Note: the PDK is modified. The flow below ran on ASAP7 with modified .lib files, in which the cells' delays, pin capacitances and power were randomly rescaled. The results are therefore not those of the original ASAP7. The other PDK files (.lef, .gds, wire RC) are unchanged.

--- config.mk ---
export PLATFORM = asap7
export DESIGN_NAME = adc_sample_sequencer
export DESIGN_NICKNAME = d
export VERILOG_FILES = /design/src/rtl/adc_sample_sequencer.sv
export SDC_FILE = /design/constraint.sdc
export NUM_CORES = 1
export LEC_CHECK = 0
export ABC_CLOCK_PERIOD_IN_PS = 640
export BUFFER_PORTS_ARGS = -buffer_cell BUFx2_ASAP7_75t_R
export CAP_MARGIN = 40
export CORE_MARGIN = 1.5
export CORE_UTILIZATION = 45
export CORNER = WC
export DETAILED_ROUTE_END_ITERATION = 10
export GPL_ROUTABILITY_DRIVEN = 0
export HOLD_SLACK_MARGIN = 15.0
export PLACE_DENSITY = 0.65
export SETUP_SLACK_MARGIN = 15.0
export SYNTH_ARGS = -nofsm -noshare
export SYNTH_HDL_FRONTEND = slang
export SYNTH_SLANG_ARGS = --single-unit
export WC_NLDM_LIB_FILES = /design/modified/asap7sc7p5t_AO_RVT_SS_nldm_211120.lib /design/modified/asap7sc7p5t_INVBUF_RVT_SS_nldm_220122.lib /design/modified/asap7sc7p5t_OA_RVT_SS_nldm_211120.lib /design/modified/asap7sc7p5t_SIMPLE_RVT_SS_nldm_211120.lib /design/modified/asap7sc7p5t_SEQ_RVT_SS_nldm_220123.lib
--- constraint.sdc ---
# times in ps, capacitances in fF
create_clock -name clock_clk -period 640 [get_ports clock_clk]
set_clock_uncertainty 5 [all_clocks]
set_input_delay 96 -clock clock_clk [delete_from_list [all_inputs] [get_ports clock_clk]]
set_output_delay 96 -clock clock_clk [all_outputs]
set_load 1 [all_outputs]
--- src/rtl/adc_sample_sequencer.sv ---
// adc_sample_sequencer
//   Paces one single-slot command packet to the ADC core per sample period,
//   captures the matching conversion result, optionally re-centres it to
//   two's complement, and queues it in a 4-entry FIFO for the consumer.
//   Pacing misses, timeouts and FIFO drops are reported as status.
//
// Ports
//   clock_clk, reset_sink_reset        : clock, synchronous active-high reset
//   enable                             : run the sample-rate divider
//   command_*                          : command stream to the ADC core
//   response_*                         : result stream from the ADC core
//                                        (sop/eop/empty are not used)
//   sample_valid/ready/data            : 12-bit sample output, valid/ready
//   clear_status                       : pulse, clears the status outputs
//   missed_tick, timeout_flag          : sticky status flags
//   drop_count                         : saturating count of dropped results
module adc_sample_sequencer #(
  parameter int         CLK_DIV    = 6250,
  parameter logic [4:0] CHANNEL    = 5'd1,
  parameter int         TIMEOUT    = 1023,
  parameter bit         SIGNED_OUT = 1'b1
) (
  input  logic        clock_clk,
  input  logic        reset_sink_reset,
  input  logic        enable,
  output logic        command_valid,
  output logic [4:0]  command_channel,
  output logic        command_startofpacket,
  output logic        command_endofpacket,
  input  logic        command_ready,
  input  logic        response_valid,
  input  logic        response_startofpacket,
  input  logic        response_endofpacket,
  input  logic        response_empty,
  input  logic [4:0]  response_channel,
  input  logic [11:0] response_data,
  output logic        sample_valid,
  input  logic        sample_ready,
  output logic [11:0] sample_data,
  input  logic        clear_status,
  output logic        missed_tick,
  output logic        timeout_flag,
  output logic [15:0] drop_count
);

  localparam int DIV_W = $clog2(CLK_DIV);
  localparam int TMR_W = (TIMEOUT < 1) ? 1 : $clog2(TIMEOUT + 1);

  typedef enum logic [1:0] {IDLE, CMD, WAIT_RSP} state_t;

  logic [DIV_W-1:0] div_cnt_reg;
  logic             tick;
  state_t           state_reg, state_next;
  logic [TMR_W-1:0] timer_reg, timer_next;
  logic             rsp_match, capture, timeout_evt, missed_evt;
  logic             command_valid_reg;

  logic [11:0]      fifo_mem [4];
  logic [1:0]       wr_ptr_reg, rd_ptr_reg, rd_ptr_next;
  logic [2:0]       count_reg, count_next;
  logic             fifo_full, pop, wr_en, drop_evt;
  logic [11:0]      cap_data, head_next;
  logic             sample_valid_reg;
  logic [11:0]      sample_data_reg;
  logic             missed_tick_reg, timeout_flag_reg;
  logic [15:0]      drop_count_reg;

  // Packet framing and empty are meaningless for single-slot results.
  logic unused_rsp_sideband;
  assign unused_rsp_sideband = response_startofpacket ^ response_endofpacket ^ response_empty;

  // Sample-rate divider: free-runs while enabled, parked at 0 otherwise.
  always_ff @(posedge clock_clk) begin
    if (reset_sink_reset || !enable || tick)
      div_cnt_reg <= '0;
    else
      div_cnt_reg <= div_cnt_reg + 1'b1;
  end

  assign tick = enable && (div_cnt_reg == DIV_W'(CLK_DIV - 1));

  assign rsp_match  = response_valid && (response_channel == CHANNEL);
  assign missed_evt = tick && (state_reg != IDLE);

  // Sequencer FSM
  always_ff @(posedge clock_clk) begin
    if (reset_sink_reset) begin
      state_reg         <= IDLE;
      timer_reg         <= '0;
      command_valid_reg <= 1'b0;
    end else begin
      state_reg         <= state_next;
      timer_reg         <= timer_next;
      // Registered copy of "in CMD" so the command port is glitch-free.
      command_valid_reg <= (state_next == CMD);
    end
  end

  always_comb begin
    state_next  = state_reg;
    timer_next  = timer_reg;
    capture     = 1'b0;
    timeout_evt = 1'b0;
    case (state_reg)
      IDLE: begin
        if (tick)
          state_next = CMD;
      end
      CMD: begin
        // Once raised, the command is never retracted, even if enable drops.
        if (command_ready) begin
          state_next = WAIT_RSP;
          timer_next = '0;
        end
      end
      WAIT_RSP: begin
        // A match on the final timer cycle still counts as a capture.
        if (rsp_match) begin
          capture    = 1'b1;
          state_next = IDLE;
        end else if (timer_reg == TMR_W'(TIMEOUT)) begin
          timeout_evt = 1'b1;
          state_next  = IDLE;
        end else begin
          timer_next = timer_reg + 1'b1;
        end
      end
      default: state_next = IDLE;
    endcase
  end

  // Output FIFO with a registered head (sample_data/sample_valid).
  assign cap_data    = SIGNED_OUT ? (response_data ^ 12'h800) : response_data;
  assign fifo_full   = (count_reg == 3'd4);
  assign pop         = sample_valid_reg && sample_ready;
  assign wr_en       = capture && (!fifo_full || pop);
  assign drop_evt    = capture && fifo_full && !pop;
  assign rd_ptr_next = rd_ptr_reg + {1'b0, pop};
  assign count_next  = count_reg + {2'b00, wr_en} - {2'b00, pop};

  // The slot that becomes head may be the one being written this cycle
  // (FIFO empty, or draining its last entry), so forward the new data.
  always_comb begin
    head_next = fifo_mem[rd_ptr_next];
    if (wr_en && (wr_ptr_reg == rd_ptr_next))
      head_next = cap_data;
  end

  always_ff @(posedge clock_clk) begin
    if (wr_en)
      fifo_mem[wr_ptr_reg] <= cap_data;
  end

  always_ff @(posedge clock_clk) begin
    if (reset_sink_reset) begin
      wr_ptr_reg       <= '0;
      rd_ptr_reg       <= '0;
      count_reg        <= '0;
      sample_valid_reg <= 1'b0;
      sample_data_reg  <= '0;
    end else begin
      if (wr_en)
        wr_ptr_reg <= wr_ptr_reg + 1'b1;
      rd_ptr_reg       <= rd_ptr_next;
      count_reg        <= count_next;
      sample_valid_reg <= (count_next != 3'd0);
      if (count_next != 3'd0)
        sample_data_reg <= head_next;
    end
  end

  // Status: a set event in the same cycle as clear_status takes priority.
  always_ff @(posedge clock_clk) begin
    if (reset_sink_reset) begin
      missed_tick_reg  <= 1'b0;
      timeout_flag_reg <= 1'b0;
      drop_count_reg   <= '0;
    end else begin
      if (missed_evt)
        missed_tick_reg <= 1'b1;
      else if (clear_status)
        missed_tick_reg <= 1'b0;

      if (timeout_evt)
        timeout_flag_reg <= 1'b1;
      else if (clear_status)
        timeout_flag_reg <= 1'b0;

      if (drop_evt) begin
        if (clear_status)
          drop_count_reg <= 16'd1;
        else if (drop_count_reg != 16'hFFFF)
          drop_count_reg <= drop_count_reg + 1'b1;
      end else if (clear_status) begin
        drop_count_reg <= '0;
      end
    end
  end

  assign command_valid         = command_valid_reg;
  assign command_startofpacket = command_valid_reg;
  assign command_endofpacket   = command_valid_reg;
  assign command_channel       = CHANNEL;
  assign sample_valid          = sample_valid_reg;
  assign sample_data           = sample_data_reg;
  assign missed_tick           = missed_tick_reg;
  assign timeout_flag          = timeout_flag_reg;
  assign drop_count            = drop_count_reg;

endmodule

--- asap7_excerpts/config.mk ---
# From asap7/config.mk (excerpt)
# A value set with ?= is a default, which the design's own settings replace.
export DONT_USE_CELLS          = *x1p*_ASAP7* *xp*_ASAP7*
export DONT_USE_CELLS          += SDF* ICG*
export IO_PLACER_H             ?= M4
export IO_PLACER_V             ?= M5
export PLACE_DENSITY ?= 0.60
export MIN_ROUTING_LAYER       ?= M2
export MIN_CLK_ROUTING_LAYER   ?= M4
export MAX_ROUTING_LAYER       ?= M7
--- asap7_excerpts/tech.lef ---
# From asap7/lef/asap7_tech_1x_201209.lef (excerpt)
LAYER M1
  TYPE ROUTING ;
  DIRECTION VERTICAL ;
  PITCH 0.036 ;
  WIDTH 0.018 ;
END M1
LAYER M2
  TYPE ROUTING ;
  DIRECTION HORIZONTAL ;
  WIDTH 0.018 ;
  PITCH 0.045 0.036 ;
END M2
LAYER M3
  TYPE ROUTING ;
  DIRECTION VERTICAL ;
  PITCH 0.036 ;
  WIDTH 0.018 ;
END M3
LAYER M4
  TYPE ROUTING ;
  DIRECTION HORIZONTAL ;
  PITCH 0.048 ;
  WIDTH 0.024 ;
END M4
LAYER M5
  TYPE ROUTING ;
  DIRECTION VERTICAL ;
  PITCH 0.048 ;
  WIDTH 0.024 ;
END M5
LAYER M6
  TYPE ROUTING ;
  DIRECTION HORIZONTAL ;
  PITCH 0.064 ;
  WIDTH 0.032 ;
END M6
LAYER M7
  TYPE ROUTING ;
  DIRECTION VERTICAL ;
  PITCH 0.064 ;
  WIDTH 0.032 ;
  TYPE ROUTING ;
  DIRECTION VERTICAL ;
END M7
# From asap7/lef/asap7sc7p5t_28_R_1x_220121a.lef (excerpt)
SITE asap7sc7p5t
  CLASS CORE ;
  SIZE 0.054 BY 0.270 ;
END asap7sc7p5t
--- asap7_excerpts/setRC.tcl ---
# From asap7/setRC.tcl (excerpt)
# kohm/um and fF/um, for estimates until the routed wires are extracted.
set_layer_rc -layer M2 -resistance 4.62311E-02 -capacitance 1.84542E-01
set_layer_rc -layer M3 -resistance 3.63251E-02 -capacitance 1.53955E-01
set_layer_rc -layer M4 -resistance 2.03083E-02 -capacitance 1.89434E-01
set_layer_rc -layer M5 -resistance 1.93005E-02 -capacitance 1.71593E-01
set_layer_rc -layer M6 -resistance 1.18619E-02 -capacitance 1.76146E-01
set_layer_rc -layer M7 -resistance 1.25311E-02 -capacitance 1.47030E-01
set_wire_rc -signal -resistance 3.23151E-02 -capacitance 1.73323E-01
set_wire_rc -clock -resistance 5.13971E-02 -capacitance 1.44549E-01
--- asap7_excerpts/modified/cells.lib ---
/* Modified .lib (not the original ASAP7 values) */
/* Excerpt of the modified library that the flow read. Cells: for some kinds of gate, the type with
   the most instances after synthesis (run 1). It also covers part of the worst setup path after
   synthesis (run 1). Delay tables are given for some arcs of that path, cut to the rows and columns
   near its slews and loads. Where several tables fit an arc's edges, the slowest sets its delay;
   tables that set no delay on this path are left out. The other tables are samples, cut to their
   first index points. All files have the units and conditions of the first. Everything else is left
   out. */
/* /design/modified/asap7sc7p5t_AO_RVT_SS_nldm_211120.lib (modified) */
library (asap7sc7p5t_AO_RVT_SS_nldm_211120) {
  delay_model : table_lookup;
  capacitive_load_unit (1,ff);
  leakage_power_unit : "1pW";
  time_unit : "1ps";
  voltage_unit : "1V";
  input_threshold_pct_fall : 50;
  input_threshold_pct_rise : 50;
  nom_voltage : 0.63;
  output_threshold_pct_fall : 50;
  output_threshold_pct_rise : 50;
  slew_lower_threshold_pct_fall : 10;
  slew_lower_threshold_pct_rise : 10;
  slew_upper_threshold_pct_fall : 90;
  slew_upper_threshold_pct_rise : 90;
  lu_table_template (delay_template_7x7_x1) {
    variable_1 : input_net_transition;
    variable_2 : total_output_net_capacitance;
  }
  cell (AO21x1_ASAP7_75t_R) {
    area : 0.08748;
    leakage_power () {
      value : 1850.86;
    }
    pin (Y) {
      direction : output;
      function : "(A1 * A2) + (B)";
    }
    pin (A1) {
      direction : input;
      capacitance : 0.421895;
    }
    pin (A2) {
      direction : input;
      capacitance : 0.433167;
    }
    pin (B) {
      direction : input;
      capacitance : 0.433896;
    }
  }
  cell (AO32x1_ASAP7_75t_R) {
    area : 0.11664;
    pin (Y) {
      direction : output;
      function : "(A1 * A2 * A3) + (B1 * B2)";
      timing () {
        related_pin : "B1";
        timing_sense : positive_unate;
        timing_type : combinational;
        when : "(A1 * A2 * !A3 * B2)";
        cell_rise (delay_template_7x7_x1) {
          index_1 ("10, 20, 40, 80");
          index_2 ("0.72, 1.44");
          values ( \
            "27.9177, 32.9688", \
            "30.5487, 35.5021", \
            "35.7327, 40.6797", \
            "44.1739, 49.323" \
          );
        }
      }
    }
    pin (A1) {
      direction : input;
      capacitance : 0.382922;
    }
    pin (A2) {
      direction : input;
      capacitance : 0.31394;
    }
    pin (A3) {
      direction : input;
      capacitance : 0.353546;
    }
    pin (B1) {
      direction : input;
      capacitance : 0.340621;
    }
    pin (B2) {
      direction : input;
      capacitance : 0.305937;
    }
  }
}
/* /design/modified/asap7sc7p5t_INVBUF_RVT_SS_nldm_220122.lib (modified) */
library (asap7sc7p5t_INVBUF_RVT_SS_nldm_211120) {
  lu_table_template (delay_template_7x7_x1) {
    variable_1 : input_net_transition;
    variable_2 : total_output_net_capacitance;
  }
  cell (BUFx2_ASAP7_75t_R) {
    area : 0.0729;
    leakage_power () {
      value : 1791.61;
    }
    pin (Y) {
      direction : output;
      function : "A";
      timing () {
        related_pin : "A";
        timing_sense : positive_unate;
        timing_type : combinational;
        cell_rise (delay_template_7x7_x1) {
          index_1 ("10, 20, 40");
          index_2 ("1.44, 2.88, 5.76, 11.52");
          values ( \
            "19.7281, 23.7192, 30.8901, 44.9629", \
            "22.4228, 26.3778, 33.6299, 47.6475", \
            "27.5265, 31.4969, 38.7558, 52.7105" \
          );
        }
      }
    }
    pin (A) {
      direction : input;
      capacitance : 0.592605;
    }
  }
  cell (INVx1_ASAP7_75t_R) {
    area : 0.04374;
    leakage_power () {
      value : 919.305;
    }
    pin (Y) {
      direction : output;
      function : "!A";
      timing () {
        related_pin : "A";
        timing_sense : negative_unate;
        timing_type : combinational;
        cell_rise (delay_template_7x7_x1) {
          index_1 ("5, 10, 20");
          index_2 ("0.72, 1.44");
          values ( \
            "9.04179, 13.3072", \
            "10.652, 14.9468", \
            "13.8411, 18.2262" \
          );
        }
      }
    }
    pin (A) {
      direction : input;
      capacitance : 0.613492;
    }
  }
}
/* /design/modified/asap7sc7p5t_OA_RVT_SS_nldm_211120.lib (modified) */
library (asap7sc7p5t_OA_RVT_SS_nldm_211120) {
  lu_table_template (delay_template_7x7_x1) {
    variable_1 : input_net_transition;
    variable_2 : total_output_net_capacitance;
  }
  power_lut_template (power_template_7x7_x1) {
    variable_1 : input_transition_time;
    variable_2 : total_output_net_capacitance;
  }
  cell (OA21x2_ASAP7_75t_R) {
    area : 0.10206;
    leakage_power () {
      value : 2695.33;
    }
    pin (Y) {
      direction : output;
      function : "(A1 * B) + (A2 * B)";
      timing () {
        related_pin : "B";
        timing_sense : positive_unate;
        timing_type : combinational;
        when : "(A1 * !A2)";
        cell_rise (delay_template_7x7_x1) {
          index_1 ("10, 20");
          index_2 ("2.88, 5.76, 11.52");
          values ( \
            "35.4367, 44.757, 62.211", \
            "37.7493, 47.0724, 64.5231" \
          );
        }
      }
      internal_power () {
        related_pin : "B";
        when : "(!A1 * A2)";
        rise_power (power_template_7x7_x1) {
          index_1 ("5, 10");
          index_2 ("1.44, 2.88, 5.76");
          values ( \
            "0.134901, 0.140827, 0.146348", \
            "0.133013, 0.138731, 0.144347" \
          );
        }
      }
    }
    pin (A1) {
      direction : input;
      capacitance : 0.610476;
    }
    pin (A2) {
      direction : input;
      capacitance : 0.64608;
    }
    pin (B) {
      direction : input;
      capacitance : 0.632614;
    }
  }
}
/* /design/modified/asap7sc7p5t_SIMPLE_RVT_SS_nldm_211120.lib (modified) */
library (asap7sc7p5t_SIMPLE_RVT_SS_nldm_211120) {
  lu_table_template (delay_template_7x7_x1) {
    variable_1 : input_net_transition;
    variable_2 : total_output_net_capacitance;
  }
  power_lut_template (power_template_7x7_x1) {
    variable_1 : input_transition_time;
    variable_2 : total_output_net_capacitance;
  }
  cell (AND3x1_ASAP7_75t_R) {
    area : 0.08748;
    leakage_power () {
      value : 2412.48;
    }
    pin (Y) {
      direction : output;
      function : "(A * B * C)";
      timing () {
        related_pin : "C";
        timing_sense : positive_unate;
        timing_type : combinational;
        cell_rise (delay_template_7x7_x1) {
          index_1 ("20, 40");
          index_2 ("0.72, 1.44");
          values ( \
            "32.9634, 38.1291", \
            "36.2857, 41.4715" \
          );
        }
      }
    }
    pin (A) {
      direction : input;
      capacitance : 0.466368;
    }
    pin (B) {
      direction : input;
      capacitance : 0.434463;
    }
    pin (C) {
      direction : input;
      capacitance : 0.433792;
    }
  }
  cell (FAx1_ASAP7_75t_R) {
    area : 0.20412;
    leakage_power () {
      value : 3391.4;
    }
    pin (CON) {
      direction : output;
      function : "(!A * !B) + (!A * !CI) + (!B * !CI)";
      timing () {
        related_pin : "CI";
        timing_sense : negative_unate;
        timing_type : combinational;
        when : "(!A * B)";
        cell_rise (delay_template_7x7_x1) {
          index_1 ("5, 10, 20");
          index_2 ("0.72, 1.44");
          values ( \
            "22.9203, 30.6437", \
            "24.0342, 31.8379", \
            "26.2506, 34.06" \
          );
        }
      }
    }
    pin (SN) {
      direction : output;
      function : "(A * B * !CI) + (A * !B * CI) + (!A * B * CI) + (!A * !B * !CI)";
    }
    pin (A) {
      direction : input;
      capacitance : 1.63098;
    }
    pin (B) {
      direction : input;
      capacitance : 1.78458;
    }
    pin (CI) {
      direction : input;
      capacitance : 1.35422;
    }
  }
  cell (NAND2x1_ASAP7_75t_R) {
    area : 0.08748;
    leakage_power () {
      value : 1550.25;
    }
    pin (Y) {
      direction : output;
      function : "(!A) + (!B)";
      timing () {
        related_pin : "A";
        timing_sense : negative_unate;
        timing_type : combinational;
        cell_rise (delay_template_7x7_x1) {
          index_1 ("5, 10, 20");
          index_2 ("0.72, 1.44");
          values ( \
            "11.3222, 14.9123", \
            "12.5658, 16.1867", \
            "15.2416, 18.8406" \
          );
        }
      }
      internal_power () {
        related_pin : "B";
        rise_power (power_template_7x7_x1) {
          index_1 ("5, 10");
          index_2 ("0.72, 1.44, 2.88");
          values ( \
            "0.0929004, 0.0958062, 0.09792", \
            "0.089085, 0.0927234, 0.0952434" \
          );
        }
      }
    }
    pin (A) {
      direction : input;
      capacitance : 1.12838;
    }
    pin (B) {
      direction : input;
      capacitance : 1.12782;
    }
  }
  cell (NOR2x1_ASAP7_75t_R) {
    area : 0.08748;
    leakage_power () {
      value : 1447.21;
    }
    pin (Y) {
      direction : output;
      function : "(!A * !B)";
      timing () {
        related_pin : "A";
        timing_sense : negative_unate;
        timing_type : combinational;
        cell_rise (delay_template_7x7_x1) {
          index_1 ("5, 10, 20");
          index_2 ("0.72, 1.44");
          values ( \
            "18.1281, 24.1732", \
            "20.2498, 26.3398", \
            "23.9229, 30.0583" \
          );
        }
      }
    }
    pin (A) {
      direction : input;
      capacitance : 1.02482;
    }
    pin (B) {
      direction : input;
      capacitance : 1.04166;
    }
  }
  cell (OR2x2_ASAP7_75t_R) {
    area : 0.08748;
    leakage_power () {
      value : 3580.98;
    }
    pin (Y) {
      direction : output;
      function : "(A) + (B)";
    }
    pin (A) {
      direction : input;
      capacitance : 0.397349;
    }
    pin (B) {
      direction : input;
      capacitance : 0.40893;
    }
  }
  cell (OR4x1_ASAP7_75t_R) {
    area : 0.10206;
    pin (Y) {
      direction : output;
      function : "(A) + (B) + (C) + (D)";
      timing () {
        related_pin : "D";
        timing_sense : positive_unate;
        timing_type : combinational;
        cell_fall (delay_template_7x7_x1) {
          index_1 ("5, 10, 20");
          index_2 ("0.72, 1.44");
          values ( \
            "38.6798, 42.9612", \
            "39.3789, 43.6695", \
            "40.5994, 44.8956" \
          );
        }
      }
    }
    pin (A) {
      direction : input;
      capacitance : 0.46535;
    }
    pin (B) {
      direction : input;
      capacitance : 0.428299;
    }
    pin (C) {
      direction : input;
      capacitance : 0.424917;
    }
    pin (D) {
      direction : input;
      capacitance : 0.440955;
    }
  }
  cell (TIEHIx1_ASAP7_75t_R) {
    area : 0.04374;
    leakage_power () {
      value : 1.30908;
    }
    pin (H) {
      direction : output;
      function : "1";
    }
  }
  cell (XNOR2x2_ASAP7_75t_R) {
    area : 0.16038;
    leakage_power () {
      value : 2886.36;
    }
    pin (Y) {
      direction : output;
      function : "(A * B) + (!A * !B)";
      timing () {
        related_pin : "B";
        timing_sense : negative_unate;
        timing_type : combinational;
        when : "!A";
        cell_rise (delay_template_7x7_x1) {
          index_1 ("10, 20");
          index_2 ("1.44, 2.88, 5.76");
          values ( \
            "38.1221, 42.6787, 51.0505", \
            "40.6994, 45.249, 53.6406" \
          );
        }
      }
    }
    pin (A) {
      direction : input;
      capacitance : 0.739797;
    }
    pin (B) {
      direction : input;
      capacitance : 0.704209;
    }
  }
}
/* /design/modified/asap7sc7p5t_SEQ_RVT_SS_nldm_220123.lib (modified) */
library (asap7sc7p5t_SEQ_RVT_SS_nldm_220123) {
  lu_table_template (delay_template_7x7) {
    variable_1 : input_net_transition;
    variable_2 : total_output_net_capacitance;
  }
  power_lut_template (passive_power_template_7x1) {
    variable_1 : input_transition_time;
  }
  cell (DFFHQNx1_ASAP7_75t_R) {
    area : 0.2916;
    leakage_power () {
      value : 5383.49;
    }
    pin (QN) {
      direction : output;
      function : "IQN";
      timing () {
        related_pin : "CLK";
        timing_sense : non_unate;
        timing_type : rising_edge;
        cell_rise (delay_template_7x7) {
          index_1 ("5, 10");
          index_2 ("0.72, 1.44");
          values ( \
            "50.9812, 56.6357", \
            "52.3184, 57.969" \
          );
        }
      }
    }
    pin (CLK) {
      direction : input;
      capacitance : 0.366243;
      internal_power () {
        when : "(!D * !QN)";
        fall_power (passive_power_template_7x1) {
          index_1 ("5, 10, 20");
          values ( \
            "0.311398, 0.309947, 0.30712" \
          );
        }
      }
    }
    pin (D) {
      direction : input;
      capacitance : 0.430275;
    }
    ff (IQN,IQNN) {
      clocked_on : "CLK";
      next_state : "!D";
    }
  }
}
(results with the modified .lib)
# The excerpt's cells in the synthesized netlist (run 1)

Cells by type:

| cell                          | number | area of all instances (um2) |
|---|---|---|
| DFFHQNx1                      | 111    | 32.368 |
| INVx1                         | 88     | 3.849 |
| NAND2x1                       | 69     | 6.036 |
| BUFx2                         | 51     | 3.718 |
| OA21x2                        | 49     | 5.001 |
| AND3x1                        | 47     | 4.112 |
| AO21x1                        | 23     | 2.012 |
| OR2x2                         | 23     | 2.012 |
| NOR2x1                        | 18     | 1.575 |
| OR4x1                         | 14     | 1.429 |
| AO32x1                        | 12     | 1.400 |
| XNOR2x2                       | 10     | 1.604 |
| FAx1                          | 1      | 0.204 |
| TIEHIx1                       | 1      | 0.044 |
| types not in the excerpt (27) | 150    | 16.694 |
| all cells                     | 667    | 82.056 |

# Slew, load and delay along the worst setup path after synthesis (run 1)

OpenSTA, ideal clock, no wires.

Kind: input -> register
Arrival at the input port: 96.0 ps

Arcs:

| cell    | timing arc | edges      | input transition (ps) | load capacitance (fF) | arc delay (ps) | arrival at the output (ps) |
|---|---|---|---|---|---|---|
| OR4x1   | D->Y       | fall->fall | 0.0                   | 0.96                  | 39.4           | 135.4 |
| OR4x1   | C->Y       | fall->fall | 17.0                  | 1.31                  | 43.0           | 178.5 |
| BUFx6f  | A->Y       | fall->fall | 19.5                  | 5.21                  | 23.5           | 202.0 |
| AND2x4  | B->Y       | fall->fall | 12.1                  | 5.07                  | 29.1           | 231.1 |
| OA21x2  | A1->Y      | fall->fall | 17.9                  | 1.35                  | 36.0           | 267.1 |
| FAx1    | CI->CON    | fall->rise | 16.4                  | 0.70                  | 25.3           | 292.4 |
| XNOR2x2 | B->Y       | rise->fall | 47.8                  | 0.63                  | 52.0           | 344.3 |
| XNOR2x2 | B->Y       | fall->rise | 13.3                  | 2.21                  | 41.4           | 385.7 |
| AND3x1  | C->Y       | rise->rise | 21.7                  | 0.63                  | 32.6           | 418.4 |
| OA21x2  | B->Y       | rise->rise | 18.6                  | 3.19                  | 38.4           | 456.8 |
| OA21x2  | A1->Y      | rise->rise | 28.9                  | 1.27                  | 34.4           | 491.2 |
| BUFx2   | A->Y       | rise->rise | 16.8                  | 3.41                  | 26.8           | 518.1 |
| AO32x1  | B1->Y      | rise->rise | 22.6                  | 0.59                  | 30.3           | 548.4 |
| BUFx2   | A->Y       | rise->rise | 16.1                  | 0.43                  | 18.6           | 567.0 |

Arrival time: 567.0 ps
Data required time: 615.2 ps
Setup slack: 48.2 ps

(results with the modified .lib)
==> metrics.md, run 1 <==
| Metric | Value |
|---|---|
| Worst path arrival time | `623 ps` |
| Max Buffers Root-to-Sink | `2` |
| Post-synth cell types | `41` |
| Via-to-Cell Ratio | `6.955` |
| Worst Hold Path Cells | `2` |
| Syn Inst Count | `667` |
| Util after Layout | `0.4857` |
| Hold Path Class | `input port to flip-flop` |
| Avg WL per Cell | `1.926 microns` |
| Clock Sinks | `111` |
| CP bufs+invs | `1` |
| CTS HTree Levels | `3` |
| P&R area growth vs syn | `5.295%` |
| First-pass GRT wire length | `2428 microns` |
| R2R depth | `11` |
| Max-slew violations | `0` |
| Core Area | `177.9 sq um` |
| CTS resizes | `0` |
| Initial Util | `0.4613` |
| Worst path max stage delay | `74 ps` |
| Die Wd | `16.50 microns` |
| DRC Markers | `0` |
| CP Capture Type | `flip-flop` |
| Core Rows | `49` |
| Pwr dens | `3418 nW/um^2` |
| Port bufs | `57` |
| Hold Path End | `fifo_mem[0][9]` |
| Sequential area share after synthesis | `0.3945` |
| Vias | `5,432` |
| Worst-path fanout max | `12` |
| Cts hold-fix bufs | `0` |
| Placed instance count | `765` |
| Synth warnings | `1` |
| Vias in the first global route | `5,132` |
| Syn Std Cell Area | `82.06 sq um` |
| M4 Routed Length | `127 microns` |
| HP Start | `response_data[9]` |
| Pleak | `1546 nW` |
| FF-to-FF setup slack | `68 ps` |
| Post-route ant nets | `0` |
| CTS tree | `done` |
| Final cycle utilization of the critical path | `0.8939` |
| Crit path launch type | `flip-flop` |
| Slew HR | `0.3822` |
| Max FFs per register | `48` |
| Worst-case vdd ir drop | `1009 uV` |
| Pin count of the biggest net entering global routing | `39` |
| I/O pins | `66` |
| CP dominant cell by count | `OA21x2` |
| DR iter-0 viols | `116` |
| Slew @ Worst Pin | `197.7 ps` |
| Fillers | `940` |
| Final min period | `572.1 ps` |
| # Max-Cap Violations | `0` |
| FF+latch count, synth | `111` |
| Total power | `295.3 uW` |
| Fin cells | `781` |
| Routed wl M3 | `698 microns` |
| Overall routing resource usage | `0.06835` |
| Slowest-stage cell, CP | `DFFHQNx1` |
| RR Endpoint | `sample_data[10]` |
| # nets final | `706` |
| Most common cell after layout, fill and taps aside | `DFFHQNx1` |
| Critical path's top delay family | `compound AO/OA/AOI/OAI gates` |
| GR Overflow Total | `0` |
| Status | `finished, final reports clean` |
| CTS clk-pin slew, worst paths | `31 ps` |
| Commonest non-fill, non-tap cells in the layout | `111 x DFFHQNx1, 88 x INVx1, 69 x NAND2x1` |
| Setup_tns | `0 ps` |
| Post-CTS Setup Inserts | `0` |
| Fmax achieved | `1748 MHz` |
| CP Cell Sequence | `INVx2 -> OR4x1 -> NOR3x1 -> OA21x2 -> FAx1 -> XNOR2x2 -> XNOR2x2 -> AND3x1 -> OA21x2 -> OA21x2 -> AO32x1` |
| Crit Path Class | `flip-flop to flip-flop` |
| Share of cells above drive strength 1 | `0.3236` |
| Data required time at the worst endpoint | `691 ps` |
| Mapped Avg Cell Area | `0.1230 sq um` |
| Total die area | `272.3 sq um` |
| Pre-antenna DRT Iters | `4` |
| Die Height | `16.50 microns` |
| R2r startpoint | `command_endofpacket` |
| Hpwl dp | `1047 microns` |
| CTS root buf | `BUFx4` |
| RSZ-0062 raised after global routing | `no` |
| Num CTS Buffers | `9` |
| Wirelength, routed | `1504 microns` |
| Wl on M2 | `630 microns` |
| Worst-Skew Late Latency | `73 ps` |
| Final hold violation count | `0` |
| Final setup fails | `0` |
| Ant diodes | `0` |
-- layout make-up --
type / instances / area, sq um / share of cell area
Clock buffer: 15 / 1.852 / 0.02143
Clock inverter: 1 / 0.08748 / 0.001012
Inverter: 91 / 4.082 / 0.04725
Multi-Input combinational cell: 397 / 40.34 / 0.4669
Sequential cell: 111 / 32.37 / 0.3746
Tap cell: 98 / 2.858 / 0.03307
Tie cell: 5 / 0.2187 / 0.002531
Timing Repair Buffer: 63 / 4.593 / 0.05316
-- power breakdown --
group | internal, mW | switching [mW] | leakage, nW | total, mW
sequential | 0.126 | 0.00577 | 554 | 0.133
clock | 0.0222 | 0.0466 | 33.0 | 0.0689
combinational | 0.0442 | 0.0488 | 959 | 0.0939
-- synthesized netlist by cell type, drive strengths merged --
cell type,count,share of area
AND2,28,0.031
AND3,47,0.050
AND4,4,0.0050
AND5,3,0.0064
AO21,23,0.025
AO22,1,0.0016
AO221,1,0.0018
AO32,12,0.017
AOI21,10,0.014
AOI211,2,0.0043
BUF,66,0.063
DFFHQN,111,0.39
FA,1,0.0025
INV,91,0.050
NAND2,69,0.074
NOR2,18,0.019
NOR3,6,0.015
OA21,49,0.061
OA211,19,0.027
OA22,1,0.0018
OAI21,11,0.016
OAI22,2,0.0036
OR2,23,0.025
OR3,21,0.022
OR4,17,0.022
OR5,16,0.023
TIEHI,1,0.00053
TIELO,1,0.00053
XNOR2,11,0.022
XOR2,2,0.0039
-- metal layers --
| metal | share of wire | vias up | global-route usage |
|---|---|---|---|
| M1 | - | 2212 | - |
| M2 | 0.42 | 2934 | 0.1603 |
| M3 | 0.46 | 245 | 0.1325 |
| M4 | 0.084 | 41 | 0.02218 |
| M5 | 0.031 | 0 | 0.01797 |
| M6 | 0 | 0 | 0 |
| M7 | 0 | - | 0 |
-- worst max path at each step --
stage	from	endpoint	slack [ps]	cells past startpoint
after floorplan	response_channel[4]	sample_data[6]	48	14
after global placement	response_channel[4]	sample_data[4]	29	12
after detailed placement	response_channel[4]	sample_data[10]	23	12
after CTS	command_endofpacket	sample_data[10]	71	11
after global routing	command_endofpacket	sample_data[3]	49	11
final	command_endofpacket	sample_data[10]	68	11
-- cell families (layout without fill, tap and decap cells) --
kind of cell / Yosys count / in the layout / synth area share
other cells: 2 / 5 / 0.001066
flops: 111 / 111 / 0.3945
fa+ha+maj: 1 / 1 / 0.002488
simple gates: 252 / 252 / 0.2912
compound gates: 131 / 131 / 0.1724
buf+inv: 157 / 170 / 0.1128
xor+xnor: 13 / 13 / 0.02559
-- per-stage QoR --
step	setup slack (ps)	cell area [sq um]	hold slack, ps
global placement	29.13	84.46	54.34
global route	48.86	86.40	44.55
floorplan	48.23	82.19	52.20
CTS	70.72	86.40	47.07
detailed placement	22.78	84.46	54.31
finish	67.89	86.40	49.60
(Power assumes the default switching activity.)
==> run 2, diff against run 1 <==
--- a/config.mk
+++ b/config.mk
@@ -5,6 +5,7 @@
 export SDC_FILE = /design/constraint.sdc
 export NUM_CORES = 1
 export LEC_CHECK = 0
+export ABC_AREA = 1
 export ABC_CLOCK_PERIOD_IN_PS = 640
 export BUFFER_PORTS_ARGS = -buffer_cell BUFx2_ASAP7_75t_R
 export CAP_MARGIN = 40
(results with the modified .lib)
==> run 2 against run 1 <==
Compared with the run above:
- global-route usage shrank 0.52 points
- wire length grew 3.9%
- final cell count grew 21%
- clock-buffer cell count is the same
- first-iteration DRC count shrank 57%
- sequential power is essentially flat
- sequential cell count is the same
- synthesized area grew 14%
- critical endpoint is now sample_data[11]
- combinational power grew 61%
- non-clock buffer count grew 2
- cell area grew 12%
==> metrics.md, run 2 <==
| Metric | Value |
|---|---|
| Status | `finished, final reports clean` |
| Worst-Skew Late Latency | `72 ps (about the same)` |
| Port bufs | `57 (unchanged)` |
| Pin count of the biggest net entering global routing | `26 (-33%)` |
| Most common cell after layout, fill and taps aside | `NAND2x1` |
| Pleak | `1624 nW (+5.0%)` |
| Max-slew violations | `0 (unchanged)` |
| Worst Hold Path Cells | `3 (+1)` |
| Core Rows | `52 (+6.1%)` |
| Post-synth top area share | `0.3466 (-0.04791)` |
| R2R depth | `12 (+1)` |
| Hold Path End | `command_endofpacket` |
| CTS root buf | `BUFx4` |
| RR Endpoint | `sample_data[11]` |
| Syn Std Cell Area | `93.40 sq um (+14%)` |
| Sequential area share after synthesis | `0.3466 (-0.04791)` |
| FF+latch area | `32.37 sq um (unchanged)` |
| Post-synth cell types | `30 (-27%)` |
| Post-CTS Setup Inserts | `0 (unchanged)` |
| Area of the multi-input gates | `47.60 sq um (+18%)` |
| Post-route ant nets | `0 (unchanged)` |
| Hold Path Class | `input port to flip-flop` |
| Vias | `5,904 (+8.7%)` |
| CTS resizes | `0 (unchanged)` |
| I/O pins | `66 (unchanged)` |
| First-pass GRT wire length | `2514 microns (+3.5%)` |
| Top-count cell post-synth | `NAND2x1` |
| Worst path arrival time | `525 ps (-98 ps)` |
| Share of cells above drive strength 1 | `0.1817 (-0.1419)` |
| CP Capture Type | `flip-flop` |
| Fmax achieved | `2095 MHz (+20%)` |
| Ant diodes | `0 (unchanged)` |
| Crit Path Class | `flip-flop to flip-flop` |
| Fin cells | `946 (+21%)` |
| Synth warnings | `1 (unchanged)` |
| Syn Inst Count | `845 (+27%)` |
| Die Height | `17.41 microns (+5.5%)` |
| FF-to-FF setup slack | `163 ps (+95 ps)` |
| Comb power frac | `0.427 (+0.109)` |
| Pre-antenna DRT Iters | `4 (unchanged)` |
| Synth area leaders | `DFFHQNx1 35%, NAND2x1 16%, AOI21x1 10%, INVx1 6.5%, AO21x1 6.3%` |
| Asr flop ratio synth | `0 (unchanged)` |
| DRC Markers | `0 (unchanged)` |
| P&R area growth vs syn | `3.450%` |
| Via-to-Cell Ratio | `6.241 (-10%)` |
| Ys flop type | `DFFHQNx1` |
| Hpwl dp | `1097 microns (+4.8%)` |
| # nets final | `865 (+23%)` |
| Switching Share | `0.4484 (+0.1058)` |
| Core Area | `201.7 sq um (+13%)` |
| Final hold violation count | `0 (unchanged)` |
| Pwr dens | `3650 nW/um^2 (+6.8%)` |
| Reg power frac | `0.372 (-0.077)` |
| R2r startpoint | `count_reg[2]` |
| Die Wd | `17.41 microns (+5.5%)` |
| Avg WL per Cell | `1.651 microns (-14%)` |
| Fillers | `1,160 (+23%)` |
| CTS clk-pin slew, worst paths | `32 ps (about the same)` |
| Area leader, netlist | `DFFHQNx1` |
| Overall routing resource usage | `0.06318 (-0.005164)` |
| RSZ-0062 raised after global routing | `no` |
| Top cells by count, synth | `168 x NAND2x1, 138 x INVx1, 111 x DFFHQNx1, 83 x AOI21x1, 77 x BUFx2` |
| GR Overflow Total | `0 (unchanged)` |
| Max Buffers Root-to-Sink | `2 (unchanged)` |
| Slew HR | `0.2916 (-0.09065)` |
| Placed instance count | `930 (+22%)` |
| CTS HTree Levels | `3 (unchanged)` |
| Final setup fails | `0 (unchanged)` |
| CTS tree | `done` |
| Final min period | `477.4 ps (-94.67 ps)` |
| Setup_tns | `0 ps (unchanged)` |
| Final cycle utilization of the critical path | `0.7460 (-0.1479)` |
| Sw power | `158.1 uW (+56%)` |
| FF+latch count, synth | `111 (unchanged)` |
| Clock Sinks | `111 (unchanged)` |
| Commonest non-fill, non-tap cells in the layout | `168 x NAND2x1, 138 x INVx1, 111 x DFFHQNx1` |
| DR iter-0 viols | `50 (-57%)` |
| Worst-case vdd ir drop | `1781 uV (+77%)` |
| Mapped Avg Cell Area | `0.1105 sq um (-10%)` |
| Cts hold-fix bufs | `0 (unchanged)` |
| Pint | `192.9 uW (+0.19%)` |
| Worst-path fanout max | `13 (+1)` |
| # Max-Cap Violations | `0 (unchanged)` |
| Clk pwr share | `0.201 (-0.032)` |
| Num CTS Buffers | `9 (unchanged)` |
| Slew @ Worst Pin | `226.7 ps (+29.01 ps)` |
| Total die area | `303.0 sq um (+11%)` |
| Initial Util | `0.4631 (+0.001854)` |
| Vias in the first global route | `5,346 (+4.2%)` |
| Data required time at the worst endpoint | `688 ps (-3 ps)` |
| Crit path launch type | `flip-flop` |
| HP Start | `command_ready` |
| Max FFs per register | `48 (unchanged)` |
| Wirelength, routed | `1562 microns (+3.9%)` |
-- run 2: cell types whose count changed after synthesis, moves of 14 or more --
cell,before,now
NAND2x1,69,168
AOI21x1,10,83
INVx1,88,138
OA21x2,49,3
AO21x1,23,67
BUFx2,51,77
OR3x1,21,45
AND3x1,47,25
OA211x2,19,0
AND2x2,27,44
OR2x2,23,8
OR5x1,15,1
-- run 2: logic make-up (layout without fill, tap and decap cells) --
group | Yosys count | after routing | share of synthesized area
other cells | 2 | 5 | 0.0009366
buf+inv | 233 | 227 | 0.1428
simple gates | 330 | 330 | 0.3136
flops | 111 | 111 | 0.3466
xor+xnor | 7 | 7 | 0.01202
compound gates | 161 | 161 | 0.1819
fa+ha+maj | 1 | 1 | 0.002185
-- run 2: worst max path at each step --
stage	from	end	slack (ps)	cells after the start
2_1_floorplan	response_channel[1]	sample_data[0]	168	12
3_3_place_gp	response_channel[1]	sample_data[1]	113	13
3_5_place_dp	response_channel[1]	sample_data[2]	109	13
4_1_cts	count_reg[2]	sample_data[9]	162	12
5_1_grt	count_reg[2]	sample_data[3]	138	12
6_report	count_reg[2]	sample_data[11]	163	12
-- run 2: through the flow --
step	power [mW]	util	setup WS, ps	area [sq um]	hold slack, ps
floorplan	0.2721	-	168.5	93.53	47.44
global placement	0.2870	0.4683	112.9	94.45	50.81
detailed placement	0.2879	0.4691	108.7	94.60	50.46
CTS	0.3565	0.4791	161.5	96.62	42.36
global route	0.3710	0.4791	138.1	96.62	41.83
finish	0.3527	0.4791	162.6	96.62	45.66
-- run 2: layer usage --
metal  global-route usage  up-vias  part of all wire  routed length (microns)
M7                      0        -                 0                        0
M6                      0        0                 0                        0
M5                0.01846        0             0.033                       51
M4                0.01700       41             0.060                       94
M3                 0.1257      203              0.47                      733
M2                 0.1455     3120              0.44                      682
M1                      -     2540                 -                        -
-- run 2: worst max-delay path, cell delays in order (launching register included) --
cell and delay, ps:
DFFHQNx1 65, INVx1 19, AND3x1 34, AOI211x1 45, NAND2x1 35, AOI21x1 23
FAx1 52, INVx1 26, OR2x2 27, AOI21x1 26, BUFx2 64, NAND2x1 19
AOI21x1 13
-- run 2: final cells by class --
cell class	count	area share
Timing Repair Buffer	65	0.04980
Multi-Input combinational cell	499	0.4927
Clock inverter	1	0.0009054
Sequential cell	111	0.3350
Tap cell	104	0.03139
Tie cell	5	0.002263
Clock buffer	15	0.02007
Inverter	146	0.06790
-- run 2: power groups by stage --
stage	combinational, mW	sequential (mW)	clock (mW)
after floorplan	0.137	0.135	0
after global placement	0.151	0.136	0
after detailed placement	0.152	0.135	0
after CTS	0.153	0.131	0.0725
after global routing	0.162	0.132	0.0772
final	0.151	0.131	0.0709
==> run 3, diff against run 2 <==
--- a/config.mk
+++ b/config.mk
@@ -6,7 +6,7 @@
 export NUM_CORES = 1
 export LEC_CHECK = 0
 export ABC_AREA = 1
-export ABC_CLOCK_PERIOD_IN_PS = 640
+export ABC_CLOCK_PERIOD_IN_PS = 440
 export BUFFER_PORTS_ARGS = -buffer_cell BUFx2_ASAP7_75t_R
 export CAP_MARGIN = 40
 export CORE_MARGIN = 1.5
==> constraint.sdc (replaced) <==
# times in ps, capacitances in fF
create_clock -name clock_clk -period 440 [get_ports clock_clk]
set_clock_uncertainty 5 [all_clocks]
set_input_delay 66 -clock clock_clk [delete_from_list [all_inputs] [get_ports clock_clk]]
set_output_delay 66 -clock clock_clk [all_outputs]
set_load 1 [all_outputs]
(results with the modified .lib)
==> run 3 against run 2 <==
Compared with the run above:
- die area unchanged
- hold slack worse by 16 ps
- sequential cell count unchanged
- sequential power up 45%
==> metrics.md, run 3 (synthesis results as in run 2) <==
| Metric | Value |
|---|---|
| Vias in the first global route | `5,481 (+2.5%)` |
| DRC Markers | `0 (unchanged)` |
| Die Wd | `17.41 microns (unchanged)` |
| Worst path arrival time | `458 ps (-68 ps)` |
| Final min period | `408.2 ps (-69.23 ps)` |
| Hpwl dp | `1129 microns (+2.9%)` |
| Vias | `6,058 (+2.6%)` |
| Worst-path fanout max | `5 (-8)` |
| Final cycle utilization of the critical path | `0.9278 (+0.1818)` |
| Worst Hold Path Cells | `4 (+1)` |
| M4 Routed Length | `113 microns (+20%)` |
| Post-route ant nets | `0 (unchanged)` |
| Status | `finished, final reports clean` |
| CTS HTree Levels | `3 (unchanged)` |
| CTS root buf | `BUFx4` |
| R2r startpoint | `count_reg[2]` |
| RSZ-0062 raised after global routing | `no` |
| Crit path launch type | `flip-flop` |
| # Max-Cap Violations | `0 (unchanged)` |
| Worst-case vdd ir drop | `2094 uV (+18%)` |
| Clock Sinks | `111 (unchanged)` |
| FF-to-FF setup slack | `32 ps (-131 ps)` |
| Pwr dens | `5310 nW/um^2 (+45%)` |
| Most common cell after layout, fill and taps aside | `NAND2x1` |
| Core Area | `201.7 sq um (unchanged)` |
| Final hold violation count | `0 (unchanged)` |
| RR Endpoint | `sample_data[7]` |
| R2R depth | `13 (+1)` |
| Max-slew violations | `0 (unchanged)` |
| Die Height | `17.41 microns (unchanged)` |
| Hold_ws | `29.52 ps (-16.14 ps)` |
| P&R area growth vs syn | `6.635%` |
| Overall routing resource usage | `0.06514 (+0.001959)` |
| CTS clk-pin slew, worst paths | `35 ps (+3 ps)` |
| Slew @ Worst Pin | `163.9 ps (-62.78 ps)` |
| Fmax achieved | `2450 MHz (+17%)` |
| Max Buffers Root-to-Sink | `2 (unchanged)` |
| Total die area | `303.0 sq um (unchanged)` |
| Crit Path Class | `flip-flop to flip-flop` |
| CTS tree | `done` |
| Core Rows | `52 (unchanged)` |
| Via-to-Cell Ratio | `6.150 (-1.5%)` |
| DR iter-0 viols | `100 (+100%)` |
| Commonest non-fill, non-tap cells in the layout | `168 x NAND2x1, 138 x INVx1, 111 x DFFHQNx1` |
| Ant diodes | `0 (unchanged)` |
| Port bufs | `57 (unchanged)` |
| Routed wl M3 | `728 microns (-0.68%)` |
| Hold Path End | `command_endofpacket` |
| GR Overflow Total | `0 (unchanged)` |
| Pleak | `1689 nW (+4.0%)` |
| Hold Path Class | `input port to flip-flop` |
| CP Capture Type | `flip-flop` |
| # nets final | `904 (+4.5%)` |
| HP Start | `command_ready` |
| Fillers | `1,120 (-3.4%)` |
| I/O pins | `66 (unchanged)` |
| First-pass GRT wire length | `2594 microns (+3.2%)` |
| Final setup fails | `0 (unchanged)` |
| Wl on M2 | `721 microns (+5.7%)` |
| Wirelength, routed | `1599 microns (+2.4%)` |
| Avg WL per Cell | `1.623 microns (-1.7%)` |
| Worst-Skew Late Latency | `74 ps (+2 ps)` |
| Num CTS Buffers | `9 (unchanged)` |
| Pre-antenna DRT Iters | `4 (unchanged)` |
| Share of cells above drive strength 1 | `0.2179 (+0.03622)` |
| Data required time at the worst endpoint | `490 ps (-198 ps)` |
| Pin count of the biggest net entering global routing | `41 (+58%)` |
| Initial Util | `0.4631 (unchanged)` |
| Max FFs per register | `48 (unchanged)` |
| Util after Layout | `0.4939 (+0.01475)` |
| Slew HR | `0.4878 (+0.1962)` |
## run 3: layout make-up
cell class	count	area [sq um]	area share
multi-input cells	499	47.60	0.4780
inverters	146	6.561	0.06588
repair buffers	103	8.019	0.08052
well taps	104	3.033	0.03045
tie cells	5	0.2187	0.002196
clock inverters	6	0.5978	0.006002
flip-flops and latches	111	32.37	0.3250
repair inverters	1	0.07290	0.0007320
clock buffers	10	1.123	0.01127
## run 3: worst max-delay path: stages (launching register included)
cell and delay [ps]:
DFFHQNx1 65, INVx1 19, AND3x1 32, AOI211x1 27
NAND2x1 25, AOI21x1 22, FAx1 32, XOR2x2 42
OR2x2 24, AOI21x1 20, BUFx6f 26, BUFx4f 26
NAND2x1 12, AOI21x1 12
## run 3: layer usage
| layer | GRT usage | share of wire | vias to the layer above |
|---|---|---|---|
| M3 | 0.1231 | 0.46 | 209 |
| M6 | 0 | 0 | 0 |
| M1 | - | - | 2618 |
| M5 | 0.01474 | 0.023 | 0 |
| M7 | 0 | 0 | - |
| M4 | 0.01919 | 0.071 | 40 |
| M2 | 0.1602 | 0.45 | 3191 |
## run 3: timing repair
action                     in CTS  in global routing
setup buffers                   0                  6
setup endpoints to repair       0                  2
hold buffers                    9                  3
resized for setup               0                  3
hold endpoints to repair       22                  8
## run 3: how the worst max path moves through the flow
stage                     cells after the start           startpoint  slack (ps)             end
after detailed placement                     13  response_channel[1]           9  sample_data[2]
after floorplan                              12  response_channel[1]          -1  sample_data[0]
after CTS                                    12         sample_valid          35  sample_data[8]
final                                        13         count_reg[2]          32  sample_data[7]
after global routing                         13         sample_valid          15  sample_data[7]
after global placement                       13  response_channel[1]           9  sample_data[3]
## run 3: power by group
group / switching [mW] / internal, mW
clock: 0.0756 / 0.0241
sequential: 0.00781 / 0.182
combinational: 0.162 / 0.0761
total: 0.245 / 0.282
## run 3: stage by stage
step           std cells  setup WS [ps]  setup TNS [ps]  cell area (sq um)  power (mW)
5_1_grt              985          14.51               0              99.60      0.5586
6_report             985          31.79               0              99.60      0.5288
4_1_cts              974          34.51               0              98.66      0.5223
2_1_floorplan        848         -1.465          -14.55              93.53      0.3950
3_5_place_dp         949          9.028               0              96.29      0.4242
3_3_place_gp         949          9.007               0              96.29      0.4237
